$ cat config.mk
export PLATFORM = ihp-sg13g2
export DESIGN_NAME = glitch_sweep_seq
export DESIGN_NICKNAME = d
export VERILOG_FILES = /design/src/rtl/glitch_sweep_seq.sv
export SDC_FILE = /design/constraint.sdc
export NUM_CORES = 1
export LEC_CHECK = 0
export BUFFER_PORTS_ARGS = -buffer_cell sg13g2_buf_2
export CORE_UTILIZATION = 26
export DETAILED_ROUTE_END_ITERATION = 12
export GPL_TIMING_DRIVEN = 1
export PLACE_DENSITY = 0.4
export SYNTH_ARGS = -nofsm -noshare
export SYNTH_HDL_FRONTEND = slang
export SYNTH_SLANG_ARGS = --single-unit
$ cat constraint.sdc
create_clock -name i_clk -period 3.7 [get_ports i_clk]
set_clock_uncertainty 0.1 [all_clocks]
set_input_delay 0.74 -clock i_clk [delete_from_list [all_inputs] [get_ports i_clk]]
set_output_delay 0.74 -clock i_clk [all_outputs]
set_load 0.05 [all_outputs]
$ cat src/rtl/glitch_sweep_seq.sv
// Reset-and-glitch attempt sequencer with an automatic (delay, width) sweep.
// Optional hit lock is built when GLITCH_HIT_LOCK_EN is defined.
module glitch_sweep_seq #(
    parameter int unsigned CH         = 2,
    parameter int unsigned CNT_W      = 16,
    parameter int unsigned RESET_LEN  = 512,
    parameter int unsigned DELAY_MIN  = 1,
    parameter int unsigned DELAY_MAX  = 768,
    parameter int unsigned WIDTH_MIN  = 384,
    parameter int unsigned WIDTH_MAX  = 640,
    parameter int unsigned CH_STAGGER = 0
) (
    input  logic             i_clk,
    input  logic             i_rst_n,
    input  logic             i_arm,
    input  logic             i_abort,
    input  logic [CH-1:0]    i_ch_mask,
    input  logic             i_hit,
    input  logic             i_clear,
    output logic             o_reset_out_n,
    output logic [CH-1:0]    o_glitch,
    output logic             o_busy,
    output logic             o_locked,
    output logic             o_done,
    output logic             o_wrap,
    output logic [CNT_W-1:0] o_cur_delay,
    output logic [CNT_W-1:0] o_cur_width,
    output logic [15:0]      o_attempt
);

    // Phase counter needs headroom for W plus up to seven stagger offsets.
    localparam int unsigned PH_W = CNT_W + 4;

    localparam logic [PH_W-1:0]  PH_ONE     = PH_W'(1);
    localparam logic [PH_W-1:0]  RST_LAST   = PH_W'(RESET_LEN - 1);
    localparam logic [PH_W-1:0]  STAG_TOT   = PH_W'((CH - 1) * CH_STAGGER);
    localparam logic [CNT_W-1:0] CNT_ONE    = CNT_W'(1);
    localparam logic [CNT_W-1:0] CNT_ZERO   = '0;
    localparam logic [CNT_W-1:0] D_MIN      = CNT_W'(DELAY_MIN);
    localparam logic [CNT_W-1:0] D_MAX      = CNT_W'(DELAY_MAX);
    localparam logic [CNT_W-1:0] W_MIN      = CNT_W'(WIDTH_MIN);
    localparam logic [CNT_W-1:0] W_MAX      = CNT_W'(WIDTH_MAX);

    typedef enum logic [1:0] {
        StIdle,
        StRst,
        StWait,
        StFire
    } state_e;

    state_e            r_state;
    state_e            w_state_d;
    logic [PH_W-1:0]   r_cnt;
    logic [PH_W-1:0]   w_cnt_d;
    logic [CH-1:0]     r_mask;
    logic [CNT_W-1:0]  r_delay;
    logic [CNT_W-1:0]  r_width;
    logic [CNT_W-1:0]  r_cur_delay;
    logic [CNT_W-1:0]  r_cur_width;
    logic [CNT_W-1:0]  w_cur_delay_d;
    logic [CNT_W-1:0]  w_cur_width_d;
    logic [15:0]       r_attempt;
    logic              r_done;
    logic              r_wrap;
    logic              r_busy;
    logic              r_reset_n;
    logic [CH-1:0]     r_glitch;
    logic [CH-1:0]     w_glitch_d;
    logic              w_done_d;
    logic              w_wrap_d;
    logic              w_latch;
    logic              w_hit;
    logic              w_locked;
    logic              w_fire_d;
    logic [PH_W-1:0]   w_delay_last;
    logic [PH_W-1:0]   w_fire_last;

`ifdef GLITCH_HIT_LOCK_EN
    logic r_locked;

    assign w_hit    = i_hit;
    assign w_locked = r_locked;

    // HIT beats CLEAR when both arrive together.
    always_ff @(posedge i_clk or negedge i_rst_n) begin
        if (!i_rst_n) begin
            r_locked <= 1'b0;
        end else if (i_hit) begin
            r_locked <= 1'b1;
        end else if (i_clear) begin
            r_locked <= 1'b0;
        end
    end
`else
    logic w_unused_hit_clear;

    assign w_hit              = 1'b0;
    assign w_locked           = 1'b0;
    assign w_unused_hit_clear = i_hit ^ i_clear;
`endif

    assign w_delay_last = PH_W'(r_delay) - PH_ONE;
    assign w_fire_last  = PH_W'(r_width) + STAG_TOT - PH_ONE;

    always_comb begin
        w_state_d = r_state;
        w_cnt_d   = r_cnt;
        w_done_d  = 1'b0;
        w_latch   = 1'b0;
        unique case (r_state)
            StIdle: begin
                // ARM coinciding with the DONE pulse is dropped.
                if (i_arm && !w_locked && !r_done) begin
                    w_state_d = StRst;
                    w_cnt_d   = '0;
                    w_latch   = 1'b1;
                end
            end
            StRst: begin
                if (r_cnt == RST_LAST) begin
                    w_cnt_d   = '0;
                    w_state_d = (r_delay == CNT_ZERO) ? StFire : StWait;
                end else begin
                    w_cnt_d = r_cnt + PH_ONE;
                end
            end
            StWait: begin
                if (r_cnt == w_delay_last) begin
                    w_cnt_d   = '0;
                    w_state_d = StFire;
                end else begin
                    w_cnt_d = r_cnt + PH_ONE;
                end
            end
            StFire: begin
                if (r_cnt == w_fire_last) begin
                    w_cnt_d   = '0;
                    w_state_d = StIdle;
                    w_done_d  = 1'b1;
                end else begin
                    w_cnt_d = r_cnt + PH_ONE;
                end
            end
            default: begin
                w_state_d = StIdle;
                w_cnt_d   = '0;
            end
        endcase

        if (w_hit || (i_abort && (r_state != StIdle))) begin
            w_state_d = StIdle;
            w_cnt_d   = '0;
            w_done_d  = 1'b0;
            w_latch   = 1'b0;
        end
    end

    always_comb begin
        w_cur_delay_d = r_cur_delay;
        w_cur_width_d = r_cur_width;
        w_wrap_d      = 1'b0;
        if (w_done_d) begin
            if (r_cur_delay < D_MAX) begin
                w_cur_delay_d = r_cur_delay + CNT_ONE;
            end else begin
                w_cur_delay_d = D_MIN;
                if (r_cur_width < W_MAX) begin
                    w_cur_width_d = r_cur_width + CNT_ONE;
                end else begin
                    w_cur_width_d = W_MIN;
                    w_wrap_d      = 1'b1;
                end
            end
        end
    end

    assign w_fire_d = (w_state_d == StFire);

    // FIRE is never entered from IDLE, so the latched mask/width are valid here.
    for (genvar k = 0; k < CH; k++) begin : g_ch
        localparam logic [PH_W-1:0] START = PH_W'(k * CH_STAGGER);
        assign w_glitch_d[k] = w_fire_d && r_mask[k] && (w_cnt_d >= START) &&
                               (w_cnt_d < START + PH_W'(r_width));
    end

    always_ff @(posedge i_clk or negedge i_rst_n) begin
        if (!i_rst_n) begin
            r_state     <= StIdle;
            r_cnt       <= '0;
            r_mask      <= '0;
            r_delay     <= D_MIN;
            r_width     <= W_MIN;
            r_cur_delay <= D_MIN;
            r_cur_width <= W_MIN;
            r_attempt   <= '0;
            r_done      <= 1'b0;
            r_wrap      <= 1'b0;
            r_busy      <= 1'b0;
            r_reset_n   <= 1'b1;
            r_glitch    <= '0;
        end else begin
            r_state     <= w_state_d;
            r_cnt       <= w_cnt_d;
            r_cur_delay <= w_cur_delay_d;
            r_cur_width <= w_cur_width_d;
            r_done      <= w_done_d;
            r_wrap      <= w_wrap_d;
            r_busy      <= (w_state_d != StIdle);
            r_reset_n   <= (w_state_d != StRst);
            r_glitch    <= w_glitch_d;
            if (w_latch) begin
                r_mask  <= i_ch_mask;
                r_delay <= r_cur_delay;
                r_width <= r_cur_width;
            end
            if (w_done_d) begin
                r_attempt <= r_attempt + 16'd1;
            end
        end
    end

    assign o_reset_out_n = r_reset_n;
    assign o_glitch      = r_glitch;
    assign o_busy        = r_busy;
    assign o_locked      = w_locked;
    assign o_done        = r_done;
    assign o_wrap        = r_wrap;
    assign o_cur_delay   = r_cur_delay;
    assign o_cur_width   = r_cur_width;
    assign o_attempt     = r_attempt;

endmodule
# == After elaboration in Yosys (flattened, before gate mapping) ==
# Cells that the tools add are included.
# Widths: inputs -> output; s select.
# totals
input_bits,8
elab_cells,67
regBits,110
output_inout_bits,55
# classes
n_reduce_logical,12
n_lt_le_gt_ge,3
n_bitwise,1
n_eq_ne,8
n_mux,24
n_addsub,6
# op_table
operator,n
$mux 20,5
$pmux 20 s4,1
$add 16x1->16 const B,3
$eq 20x20->1,2
$sub 16x1->17 const B,2
$lt 16x10->1 const B,2
$mux 16,2
$add 20x1->20 const B,1
$eq 20x9->1 const B,1
$lt 20x16->1,1
$logic_not 16->1,1
$mux 1,10
$mux 2,5
$pmux 2 s4,1
$eq 2x2->1 const B,3
$logic_and 1x1->1,6
$reduce_bool 2->1,2
$eq 2x1->1 const B,1
$logic_not 2->1,1
$ne 2x1->1 const B,1
$reduce_and 2->1,1
$logic_not 1->1,1
$not 1->1,1

# == Logic depth before layout (Yosys ltp) ==
# Gate-level depths: netlist of the first run.
# depth
word_depth,8
depth_mapped,17
mapped_depth_nobuf,13

# == Least setup slack after synthesis of the first run ==
# Ideal clock, no wire load.
# synth_path
path_type,input port to flip-flop
startpoint,input i_abort
endpoint,"register r_attempt[13], in the netlist o_attempt[13]"
t_required_ns,3.470
setup_slack_ns,1.305
setup_time_ns,0.130
cell_stages,12
path_buffers,3
t_arrival_ns,2.165
cell_sequence,nor2_1 and4_1 buf_8 and3_1 buf_2 and4_1 and2_2 and3_1 buf_2 and3_2 nand4_1 xnor2_1
# synth_via
elab_chain_cells,2
# synth_lines
item,line_no,source
from (decl),16,"input logic i_abort,"
$logic_and 1x1->1,150,if (w_hit || (i_abort && (r_state != StIdle))) begin
$mux 1,150,
to (signal assigned),217,r_attempt <= r_attempt + 16'd1;
to (decl),62,logic [15:0] r_attempt;
# Every way passes these cells.
# A chain may end at the register's enable or synchronous reset.

# == Worst setup path after layout of the first run ==
# layout_path
startpoint,register r_delay[4]
endpoint,"register r_glitch[1], in the netlist o_glitch[1]"
# layout_via
word_cells_on_any_way,15
classes_between,add/sub: 1; order compare: 1; eq/ne: 2; mux: 8; reduce/logical: 3
# layout_rtl
item,line_no,source
from (decl),56,logic [CNT_W-1:0] r_delay;
from (signal assigned),213,r_delay <= r_cur_delay;
$sub 16x1->17,102,assign w_delay_last = PH_W'(r_delay) - PH_ONE;
$eq 20x20->1,128,if (r_cnt == w_delay_last) begin
$mux 20,128,
$pmux 20 s4,110,unique case (r_state)
$mux 20,150,
via w_cnt_d[12],54,logic [PH_W-1:0] w_cnt_d;
$lt 20x16->1,183,(w_cnt_d < START + PH_W'(r_width));
$logic_and 1x1->1,182,assign w_glitch_d[k] = w_fire_d && r_mask[k] && (w_cnt_d >= START) &&
via w_glitch_d[1],68,logic [CH-1:0] w_glitch_d;
to (signal assigned),210,r_glitch <= w_glitch_d;
to (decl),67,logic [CH-1:0] r_glitch;
# The timed path passes the listed nets, and every way through them passes these cells.

==> key figures, run 1 <==
Outcome
  • Status: finished with violations
  • Failing checks: max-fanout violations

Power
  • Sw Pwr: 566.3 uW
  • Cell Pwr Density: 248.9 nW/um2
  • Sequential fraction of design power: 0.504
  • P_leak: 1638 nW
  • Clock power frac: 0.360
  • Comb power frac: 0.136
  • Switching share of power: 0.2126
  • P_int: 2.096 mW
  • Maximum vdd drop: 3.410 mV

Clock tree
  • # H-tree levels: 4
  • # hold bufs at CTS: 0
  • CTS Buf Count: 17
  • CTS Root Cell: buf_8
  • Worst-Skew Late Latency: 0.30 ns
  • Postcts setup bufs: 0
  • CTS tree: built
  • CTS clock-pin slew for the worst setup and hold paths: 0.03 ns
  • Clock Path Buffers: 2
  • CTS Sinks: 86
  • Post-cts resize count: 0

Worst setup path
  • Reg2reg start: r_delay[4]
  • Worst setup SP type: flop
  • CP Class: flop to flop
  • Flop-to-flop setup slack: 0.74 ns
  • Launch point of the worst path: r_delay[4]
  • R2R cell count: 14
  • Data arrival time of the worst path: 3.04 ns
  • Reg2reg end: o_glitch[1]
  • End point of the critical path: o_glitch[1]
  • Critical path endpoint category: flop
  • Worst-path fanout max: 7
  • Req. time, crit path: 3.78 ns

Floorplanning
  • Taps Inserted: 0
  • Row Count: 50
  • Starting utilization of the core area: 0.2650
  • Die Height: 227.3 um
  • Die X-Extent: 227.3 um
  • Die area: 51670 um2
  • IO Count: 63
  • Core ar.: 36290 um2

Yosys
  • Synth area leaders: dfrbpq_1, o21ai_1, nand2_1
  • Synth area leader: dfrbpq_1
  • FF+latch count, synth: 86
  • Syn Inst Count: 643
  • Post-Syn Area: 9616 um2
  • Ys flop type: dfrbpq_1
  • Synth top area share: 0.4381
  • Mapped Avg Cell Area: 14.96 um2
  • YS warnings: 1
  • Sequential cell area fraction in the yosys report: 0.4381
  • Synth unique cells: 36

Detailed routing
  • DRC: 0
  • Final WL: 20200 um
  • First-pass detailed-route iteration total: 4
  • Post-DRT Antenna Nets: 0
  • Metal2 WL: 10690 um
  • Post-DR wirelength/cell: 28.45 um
  • WL Metal4: 213 um
  • Routed wl Metal3: 9303 um
  • Detailed-route vias per instance: 6.338
  • DR iter-0 viols: 172
  • Vias: 4500

GRT
  • Total gr overflow: 0
  • Vias in the first global route: 4664
  • GRT Total Usage: 0.05354
  • GR Util Metal4: 0
  • GR Util Metal2: 0.1280
  • Global-route wire length before repair: 31460 um
  • Initial antenna violation count: 0
  • Grt peak-use layer: Metal2
  • Largest net degree at the start of global routing: 17
  • Routing usage on Metal3: 0.08974

STA
  • Final setup viols: 0
  • Fmax achieved: 337.9 MHz
  • Crit share post-route: 0.7998
  • Tmin final: 2.959 ns
  • Worst slew pin tran: 0.3615 ns
  • Post-route setup slack: 0.7406 ns
  • Final hold violations: 0
  • Setup TNS: 0 ns
  • Max-fanout violation count: 1
  • Max-slew violations: 0
  • RSZ-0062 raised after global routing: false
  • Slew headroom: 0.8558

Run
  • Max-Cap Viols: 0

Place
  • Pre-CTS setup slack: 0.7016 ns
  • Hpwl dp: 16200 um
  • Port Buffers: 47
  • RD Place Congestion: 0.5042
  • Placed Area: 9898 um2

Layout
  • Nets: 710
  • Diodes inserted: 0
  • Synth-to-Final Area Change: 11.28%
  • Share of layout cells above drive strength 1: 0.1042
  • Most frequent cells in the layout: dfrbpq_1, nand2_1, o21ai_1, inv_1, buf_2
  • Design area: 10700 um2
  • Commonest non-fill, non-tap cell in the layout: dfrbpq_1

Min path
  • WHS Path Cells: 1
  • Hold WC Path Type: flop to flop
  • Min-delay src: o_attempt[15]
worst min path at each step:
stage | end | slack [ns]
2_1_floorplan | r_mask[0] | 0.18
6_report | o_attempt[15] | 0.18
5_1_grt | o_attempt[13] | 0.21
3_3_place_gp | o_attempt[15] | 0.17
4_1_cts | o_attempt[15] | 0.19
3_5_place_dp | o_attempt[15] | 0.18
final cells by class:
class | instances | area [um2]
Clock buffer | 17 | 749.3
Tie cell | 13 | 94.35
Fill cell | 2479 | 25590
Timing Repair Buffer | 86 | 709.4
Clock inverter | 10 | 54.43
Sequential cell | 86 | 4213
Inverter | 37 | 201.4
Multi-Input combinational cell | 461 | 4679
metrics by stage:
| step | utilization | cells | hold WS, ns | power, mW |
|---|---|---|---|---|
| after floorplan | - | 655 | 0.1769 | 1.613 |
| after global placement | 0.2728 | 683 | 0.1693 | 1.713 |
| after detailed placement | 0.2728 | 683 | 0.1842 | 1.718 |
| after CTS | 0.2949 | 710 | 0.1932 | 2.693 |
| after global routing | 0.2949 | 710 | 0.2051 | 2.778 |
| final | 0.2949 | 710 | 0.1849 | 2.664 |
metal layers:
layer   vias to the layer above  share of wire
Metal3                       48           0.46
Metal5                        -              0
Metal1                     2365              -
Metal2                     2087           0.53
Metal4                        0          0.011
kinds of logic (layout without fill, tap and decap cells):
| logic type | Yosys count | after routing | share of synthesized area |
|---|---|---|---|
| muxes | 20 | 20 | 0.03774 |
| buffers and inverters | 95 | 150 | 0.07453 |
| xor gates and xnor gates | 42 | 42 | 0.06340 |
| AOI/OAI and AO/OA | 120 | 120 | 0.1220 |
| other | 1 | 13 | 0.0007547 |
| and+or+nand+nor | 279 | 279 | 0.2634 |
| DFF | 86 | 86 | 0.4381 |
cells in the mapped netlist, types with 10 or more instances:
master	n
and2_1	20
buf_1	40
a21oi_1	29
nand2_1	72
o21ai_1	67
nor2b_1	11
nand3_1	34
nor3_1	23
inv_1	37
xor2_1	12
nand4_1	16
xnor2_1	30
nand2b_1	11
mux2_1	20
or2_1	12
dfrbpq_1	86
buf_2	10
nor2_1	39
sequential cells by signal (all words and copies together) (netlist names), 2 cells and up:
| signal | count |
|---|---|
| r_state | 2 |
| o_cur_width | 10 |
| o_cur_delay | 10 |
| o_attempt | 16 |
| r_width | 10 |
| r_delay | 10 |
| r_cnt | 20 |
| o_glitch | 2 |
| r_mask | 2 |
critical path, stage by stage (launching register included):
cell,delay (ns)
dfrbpq_1,0.21
nor4_1,0.17
nand3_1,0.21
nor3_1,0.25
mux2_1,0.23
nor4_1,0.27
nand3_1,0.25
nand2_1,0.17
buf_1,0.18
inv_1,0.11
a21o_1,0.14
or4_1,0.22
or4_1,0.18
or2_1,0.11
a21oi_1,0.06
power groups by stage:
stage	logic [mW]	registers [mW]	clock network, mW
6_report	0.362	1.34	0.960
5_1_grt	0.405	1.34	1.03
4_1_cts	0.366	1.34	0.986
3_5_place_dp	0.364	1.35	0
3_3_place_gp	0.359	1.35	0
2_1_floorplan	0.265	1.35	0
Power figures use the tool's default switching activity.
==> run 2, diff against run 1 <==
--- a/config.mk
+++ b/config.mk
@@ -9,7 +9,7 @@
 export CORE_UTILIZATION = 26
 export DETAILED_ROUTE_END_ITERATION = 12
 export GPL_TIMING_DRIVEN = 1
-export PLACE_DENSITY = 0.4
+export PLACE_DENSITY = 0.42
 export SYNTH_ARGS = -nofsm -noshare
 export SYNTH_HDL_FRONTEND = slang
 export SYNTH_SLANG_ARGS = --single-unit
==> constraint.sdc (replaced) <==
create_clock -name i_clk -period 2.7 [get_ports i_clk]
set_clock_uncertainty 0.1 [all_clocks]
set_input_delay 0.54 -clock i_clk [delete_from_list [all_inputs] [get_ports i_clk]]
set_output_delay 0.54 -clock i_clk [all_outputs]
set_load 0.05 [all_outputs]
==> run 2 against run 1 <==
Effect of this change:
- power up 39%
- largest cell class unchanged
- sequential share of layout area shrank 2.1 points
- clock power is 36% higher
- the run still ends with max-fanout violations unresolved
- via count is 6.0% higher
==> key figures, run 2 (same netlist as run 1, synthesis figures left out) <==
Floorplanning
  • Starting utilization of the core area: 0.2650 (unchanged)
  • Die X-Extent: 227.3 um (unchanged)
  • Core ar.: 36290 um2 (unchanged)
  • Die area: 51670 um2 (unchanged)
  • IO Count: 63 (unchanged)
  • Row Count: 50 (unchanged)
  • Taps Inserted: 0 (unchanged)
  • Die Height: 227.3 um (unchanged)

Power
  • P_int: 2.907 mW (was 2.096 mW)
  • Maximum vdd drop: 6.204 mV (was 3.410 mV)
  • Design Power: 3.696 mW (was 2.664 mW)
  • Sequential fraction of design power: 0.499 (was 0.504)
  • Clock power frac: 0.354 (was 0.360)
  • Sw Pwr: 787.4 uW (was 566.3 uW)
  • Comb power frac: 0.146 (was 0.136)
  • P_leak: 1603 nW (was 1638 nW)
  • Switching share of power: 0.2131 (was 0.2126)
  • Cell Pwr Density: 325.4 nW/um2 (was 248.9 nW/um2)

Worst setup path
  • Crit path max-delay family: simple AND/OR/NAND/NOR gates (unchanged)
  • Reg2reg start: r_cnt[4] (was r_delay[4])
  • Req. time, crit path: 2.77 ns (was 3.78 ns)
  • Cell Chain, Critical Path: xor2_1, and3_1, o21ai_1, or4_1, nor4_2, nand3_1, buf_4, buf_8, buf_2, a21oi_2, o21ai_1, a221oi_1, o21ai_1, o21ai_1, nand4_1, buf_2, a21oi_1 (was nor4_1, nand3_1, nor3_1, mux2_1, nor4_1, nand3_1, nand2_1, buf_1, inv_1, a21o_1, or4_1, or4_1, or2_1, a21oi_1)
  • R2R cell count: 17 (was 14)
  • CP Class: flop to flop (unchanged)
  • Critical path endpoint category: flop (unchanged)
  • Flop-to-flop setup slack: 0.21 ns (was 0.74 ns)
  • Crit path buffers/inverters: 4 (was 2)
  • Critical Path Max Stage Delay: 0.28 ns (was 0.27 ns)
  • Data arrival time of the worst path: 2.56 ns (was 3.04 ns)
  • Slowest-stage cell, CP: dfrbpq_1 (was nor4_1)
  • Reg2reg end: o_glitch[0] (was o_glitch[1])
  • Crit path top cell by count: o21ai_1
  • Worst setup SP type: flop (unchanged)
  • Worst-path fanout max: 8 (was 7)

Detailed routing
  • Vias: 4770 (was 4500)
  • Post-DR wirelength/cell: 26.51 um (was 28.45 um)
  • Final WL: 20680 um (was 20200 um)
  • DR iter-0 viols: 204 (was 172)
  • First-pass detailed-route iteration total: 5 (was 4)
  • DRC: 0 (unchanged)
  • Post-DRT Antenna Nets: 0 (unchanged)
  • Detailed-route vias per instance: 6.115 (was 6.338)

STA
  • Final hold violations: 0 (unchanged)
  • Post-route setup slack: 0.2125 ns (was 0.7406 ns)
  • Slew headroom: 0.8558 (about the same)
  • Worst slew pin tran: 0.3616 ns (was 0.3615 ns)
  • Crit share post-route: 0.9213 (was 0.7998)
  • WHS: 0.1792 ns (was 0.1849 ns)
  • Max-fanout violation count: 1 (unchanged)
  • Final setup viols: 0 (unchanged)
  • Tmin final: 2.487 ns (was 2.959 ns)
  • Max-slew violations: 0 (unchanged)
  • Fmax achieved: 402.0 MHz (was 337.9 MHz)

Clock tree
  • # H-tree levels: 4 (unchanged)
  • CTS Sinks: 86 (unchanged)
  • CTS clock-pin slew for the worst setup and hold paths: 0.03 ns (about the same)
  • CTS Buf Count: 17 (unchanged)
  • CTS Root Cell: buf_8 (unchanged)
  • Clock Path Buffers: 2 (unchanged)
  • Worst-Skew Late Latency: 0.30 ns (about the same)
  • CTS tree: built (unchanged)

GRT
  • Total gr overflow: 0 (unchanged)
  • Largest net degree at the start of global routing: 17 (unchanged)
  • Global-route wire length before repair: 32320 um (was 31460 um)
  • GRT Total Usage: 0.05485 (was 0.05354)
  • Vias in the first global route: 4819 (was 4664)
  • Initial antenna violation count: 0 (unchanged)

Place
  • RD Place Congestion: 0.4871 (was 0.5042)
  • Hpwl dp: 16610 um (was 16200 um)
  • Pre-CTS setup slack: 0.008609 ns (was 0.7016 ns)
  • Port Buffers: 47 (unchanged)

Min path
  • Hold WC Path Type: flop to flop (unchanged)
  • Hold path endpoint: o_attempt[15] (unchanged)
  • WHS Path Cells: 1 (unchanged)
  • Min-delay src: o_attempt[15] (unchanged)

Layout
  • Diodes inserted: 0 (unchanged)
  • Fill count: 2458 (was 2479)
  • Area occupied by registers: 4228 um2 (was 4213 um2)
  • Share of layout cells above drive strength 1: 0.1359 (was 0.1042)
  • Most frequent cells in the layout: buf_1, dfrbpq_1, nand2_1, o21ai_1, buf_2 (was dfrbpq_1, nand2_1, o21ai_1, inv_1, buf_2)
  • Largest reg by FF count: r_cnt (unchanged)
  • Max FFs per register: 20 (unchanged)
  • Synth-to-Final Area Change: 18.11% (was 11.28%)
  • Area occupied by multi-input gates: 4768 um2 (was 4679 um2)
  • Nets: 780 (was 710)
  • Commonest non-fill, non-tap cell in the layout: buf_1 (was dfrbpq_1)

Run
  • Max-Cap Viols: 0 (unchanged)

Outcome
  • Failing checks: max-fanout violations (unchanged)
  • Status: finished with violations (unchanged)
run 2: how the worst max path moves through the flow:
| stage | start | end | slack [ns] | cells after the start |
|---|---|---|---|---|
| 2_1_floorplan | r_cnt[2] | o_attempt[13] | 0.31 | 16 |
| 3_3_place_gp | r_delay[0] | o_glitch[1] | 0.08 | 16 |
| 3_5_place_dp | r_delay[0] | o_glitch[0] | 0.009 | 16 |
| 4_1_cts | r_delay[0] | o_glitch[0] | 0.05 | 16 |
| 5_1_grt | r_cnt[4] | o_glitch[0] | -0.01 | 17 |
| 6_report | r_cnt[4] | o_glitch[0] | 0.21 | 17 |
run 2: power by group through the flow:
stage	clock [mW]	sequential (mW)	combinational, mW
4_1_cts	1.34	1.84	0.531
6_report	1.31	1.85	0.541
5_1_grt	1.39	1.85	0.605
2_1_floorplan	0	1.85	0.363
3_3_place_gp	0	1.86	0.522
3_5_place_dp	0	1.86	0.528
run 2: final cells by class:
cell class,count,area share
inverter,37,0.01773
tie,13,0.008307
sequential,86,0.3722
clock buffer,17,0.06597
timing repair buffer,156,0.1112
multi-input combinational,461,0.4198
clock inverter,10,0.004792
run 2: per-layer routing:
metal   GRT usage  vias to the layer above  wire length (um)
Metal5          0                        -                 3
Metal3    0.08828                       98              9216
Metal4  0.0005920                        2               450
Metal1          -                     2509                 -
Metal2     0.1351                     2161             11010
run 2: timing repair:
| action | 4_1_cts | 5_1_grt |
|---|---|---|
| pin swaps | 0 | 13 |
| setup buffers | 0 | 9 |
| setup endpoints to repair | 2 | 2 |
| hold buffers | 0 | 0 |
| gates resized for setup | 1 | 24 |
run 2: worst reg2reg max path: stages, from the launching register on:
cell,delay [ns]
dfrbpq_1,0.28
xor2_1,0.18
and3_1,0.16
o21ai_1,0.07
or4_1,0.20
nor4_2,0.18
nand3_1,0.10
buf_4,0.10
buf_8,0.08
buf_2,0.09
a21oi_2,0.06
o21ai_1,0.05
a221oi_1,0.16
o21ai_1,0.13
o21ai_1,0.11
nand4_1,0.15
buf_2,0.12
a21oi_1,0.06
run 2: through the flow:
step	TNS [ns]	area, um2	util	std cells
finish	0	11360	0.3130	780
global route	-0.01492	11360	0.3130	780
CTS	0	11170	0.3079	771
detailed placement	0	10360	0.2855	744
global placement	0	10360	0.2855	744
floorplan	0	9703	-	655
==> run 3, diff against run 2 <==
--- a/config.mk
+++ b/config.mk
@@ -6,10 +6,11 @@
 export NUM_CORES = 1
 export LEC_CHECK = 0
 export BUFFER_PORTS_ARGS = -buffer_cell sg13g2_buf_2
-export CORE_UTILIZATION = 26
+export CORE_UTILIZATION = 41
 export DETAILED_ROUTE_END_ITERATION = 12
 export GPL_TIMING_DRIVEN = 1
-export PLACE_DENSITY = 0.42
+export PLACE_DENSITY = 0.61
+export SETUP_SLACK_MARGIN = 0.3
 export SYNTH_ARGS = -nofsm -noshare
 export SYNTH_HDL_FRONTEND = slang
 export SYNTH_SLANG_ARGS = --single-unit
==> run 3 against run 2 <==
Effect of this change:
- the flow still finishes with violations (max-fanout violations)
- via count is 2.0% higher
- die area down 31%
- utilization is 18 points higher
- non-clock buffer count shrank 5
- clock power about the same
- clock-buffer cell count did not move
- sequential share of layout area rose by 0.18 points
- critical path type unchanged
==> key figures, run 3 (same netlist as run 1, synthesis figures left out) <==
Worst setup path
  • Reg2reg start: r_delay[4] (was r_cnt[4])
  • Flop-to-flop setup slack: 0.23 ns (was 0.21 ns)
  • Worst-path fanout max: 4 (was 8)
  • Critical path endpoint category: flop (unchanged)
  • CP Class: flop to flop (unchanged)
  • Launch point of the worst path: r_delay[4] (was r_cnt[4])
  • Worst setup SP type: flop (unchanged)
  • Data arrival time of the worst path: 2.54 ns (was 2.56 ns)
  • R2R cell count: 16 (was 17)
  • Req. time, crit path: 2.77 ns (about the same)
  • Reg2reg end: o_glitch[1] (was o_glitch[0])

Power
  • P_leak: 796.1 nW (was 1603 nW)
  • P_int: 2.918 mW (was 2.907 mW)
  • Cell Pwr Density: 328.2 nW/um2 (was 325.4 nW/um2)
  • Sw Pwr: 788.3 uW (was 787.4 uW)
  • Maximum vdd drop: 6.001 mV (was 6.204 mV)
  • Comb power frac: 0.152 (was 0.146)
  • Switching share of power: 0.2126 (was 0.2131)
  • Sequential fraction of design power: 0.496 (was 0.499)
  • Clock power frac: 0.352 (was 0.354)

STA
  • Tmin final: 2.471 ns (was 2.487 ns)
  • WHS: 0.1901 ns (was 0.1792 ns)
  • Max-slew violations: 0 (unchanged)
  • Final setup viols: 0 (unchanged)
  • Fmax achieved: 404.7 MHz (was 402.0 MHz)
  • RSZ-0062 raised after global routing: true
  • Worst slew pin tran: 0.3942 ns (was 0.3616 ns)
  • Final hold violations: 0 (unchanged)
  • Max-fanout violation count: 1 (unchanged)
  • Setup TNS: 0 ns (unchanged)
  • Crit share post-route: 0.9151 (was 0.9213)
  • Slew headroom: 0.8428 (was 0.8558)

GRT
  • Largest net degree at the start of global routing: 17 (unchanged)
  • Global-route wire length before repair: 30640 um (was 32320 um)
  • Total gr overflow: 0 (unchanged)
  • GRT Total Usage: 0.07367 (was 0.05485)
  • Vias in the first global route: 4748 (was 4819)
  • Initial antenna violation count: 0 (unchanged)

Clock tree
  • Clock Path Buffers: 2 (unchanged)
  • CTS Sinks: 86 (unchanged)
  • Worst-Skew Late Latency: 0.30 ns (about the same)
  • # H-tree levels: 4 (unchanged)
  • CTS tree: built (unchanged)
  • CTS Root Cell: buf_8 (unchanged)
  • CTS Buf Count: 17 (unchanged)
  • CTS clock-pin slew for the worst setup and hold paths: 0.03 ns (about the same)

Outcome
  • Status: finished with violations (unchanged)
  • Failing checks: max-fanout violations (unchanged)

Detailed routing
  • DR iter-0 viols: 246 (was 204)
  • Vias: 4867 (was 4770)
  • WL Metal4: 884 um (was 450 um)
  • Max Used Layer: Metal5 (unchanged)
  • Routed wl Metal3: 8466 um (was 9216 um)
  • Detailed-route vias per instance: 6.280 (was 6.115)
  • First-pass detailed-route iteration total: 4 (was 5)
  • DRC: 0 (unchanged)
  • Metal2 WL: 10190 um (was 11010 um)
  • Post-DR wirelength/cell: 25.24 um (was 26.51 um)
  • Final WL: 19560 um (was 20680 um)
  • Post-DRT Antenna Nets: 0 (unchanged)

Layout
  • Most frequent cells in the layout: buf_1, dfrbpq_1, nand2_1, o21ai_1, buf_2 (unchanged)
  • Nets: 775 (was 780)
  • Commonest non-fill, non-tap cell in the layout: buf_1 (unchanged)
  • Area occupied by multi-input gates: 4750 um2 (was 4768 um2)
  • Fill count: 1355 (was 2458)
  • Share of layout cells above drive strength 1: 0.1381 (was 0.1359)
  • Diodes inserted: 0 (unchanged)
  • Largest reg by FF count: r_cnt (unchanged)
  • Area occupied by registers: 4226 um2 (was 4228 um2)
  • Max FFs per register: 20 (unchanged)
  • Design area: 11300 um2 (was 11360 um2)
  • Synth-to-Final Area Change: 17.49% (was 18.11%)

Min path
  • Hold path endpoint: o_attempt[5] (was o_attempt[15])
  • Min-delay src: o_attempt[5] (was o_attempt[15])
  • Hold WC Path Type: flop to flop (unchanged)
  • WHS Path Cells: 1 (unchanged)

Floorplanning
  • Starting utilization of the core area: 0.4167 (was 0.2650)
  • Taps Inserted: 0 (unchanged)
  • Die Height: 188.2 um (was 227.3 um)
  • Row Count: 40 (was 50)
  • Die area: 35400 um2 (was 51670 um2)
  • Core ar.: 23080 um2 (was 36290 um2)
  • Die X-Extent: 188.2 um (was 227.3 um)
  • IO Count: 63 (unchanged)

Place
  • RD Place Congestion: 0.5501 (was 0.4871)
  • Hpwl dp: 15040 um (was 16610 um)
  • Placed Area: 10200 um2 (was 10360 um2)
  • Port Buffers: 47 (unchanged)

Run
  • Max-Cap Viols: 0 (unchanged)
[run 3: cell types whose count changed in the layout (fill, tap and decap cells not counted), moves of 2 or more]
cell	before	now
and3_1	4	2
nor4_2	6	4
buf_1	98	93
and3_2	2	4
nor4_1	5	7
[run 3: layout make-up]
| type | instances | share of cell area |
|---|---|---|
| tie | 13 | 0.008351 |
| sequential | 86 | 0.3740 |
| inverter | 37 | 0.01799 |
| multi-input combinational | 461 | 0.4204 |
| clock inverter | 10 | 0.004818 |
| timing repair buffer | 151 | 0.1081 |
| clock buffer | 17 | 0.06632 |
[run 3: worst max path at each step]
stage / cells past startpoint / slack (ns) / endpoint
floorplan: 16 / 0.31 / o_attempt[13]
global placement: 15 / 0.17 / o_glitch[1]
detailed placement: 15 / 0.08 / o_glitch[1]
CTS: 16 / 0.28 / o_glitch[1]
global route: 15 / 0.07 / o_glitch[0]
finish: 16 / 0.23 / o_glitch[1]
[run 3: power groups by stage]
| stage | Combinational (mW) | Clock (mW) | Sequential (mW) |
|---|---|---|---|
| floorplan | 0.363 | 0 | 1.85 |
| global placement | 0.500 | 0 | 1.85 |
| detailed placement | 0.514 | 0 | 1.85 |
| CTS | 0.539 | 1.33 | 1.84 |
| global route | 0.622 | 1.38 | 1.84 |
| finish | 0.565 | 1.30 | 1.84 |
[run 3: routing by layer]
layer / vias to the layer above / GRT usage
Metal1: 2492 / -
Metal5: - / 0
Metal4: 2 / 0.001634
Metal2: 2219 / 0.1868
Metal3: 154 / 0.1146
[run 3: per-stage QoR]
stage                     setup WS (ns)  total power, mW  utilization  cells
after floorplan                  0.3064            2.211            -    655
after global placement           0.1690            2.351       0.4417    722
after detailed placement        0.08111            2.366       0.4417    722
after CTS                        0.2768            3.707       0.4835    762
after global routing            0.06795            3.848       0.4895    775
final                            0.2291            3.708       0.4895    775
[run 3: what timing repair did]
action,in CTS,in global routing
setup endpoints to repair,8,10
setup buffers,13,13
pin swaps,14,11
resized for setup,18,10
hold buffers,0,0
[run 3: critical path: stages, from the launching register on]
cell and delay [ns]:
dfrbpq_1 0.17, buf_1 0.10, or2_1 0.14, nor4_2 0.12, a221oi_1 0.10, or4_1 0.23, nor4_2 0.16, buf_1 0.12
a221oi_1 0.11, a21oi_2 0.15, a22oi_1 0.11, a221oi_1 0.19, o21ai_1 0.13, o21ai_1 0.11, nand4_1 0.13, buf_2 0.11
a21oi_1 0.06
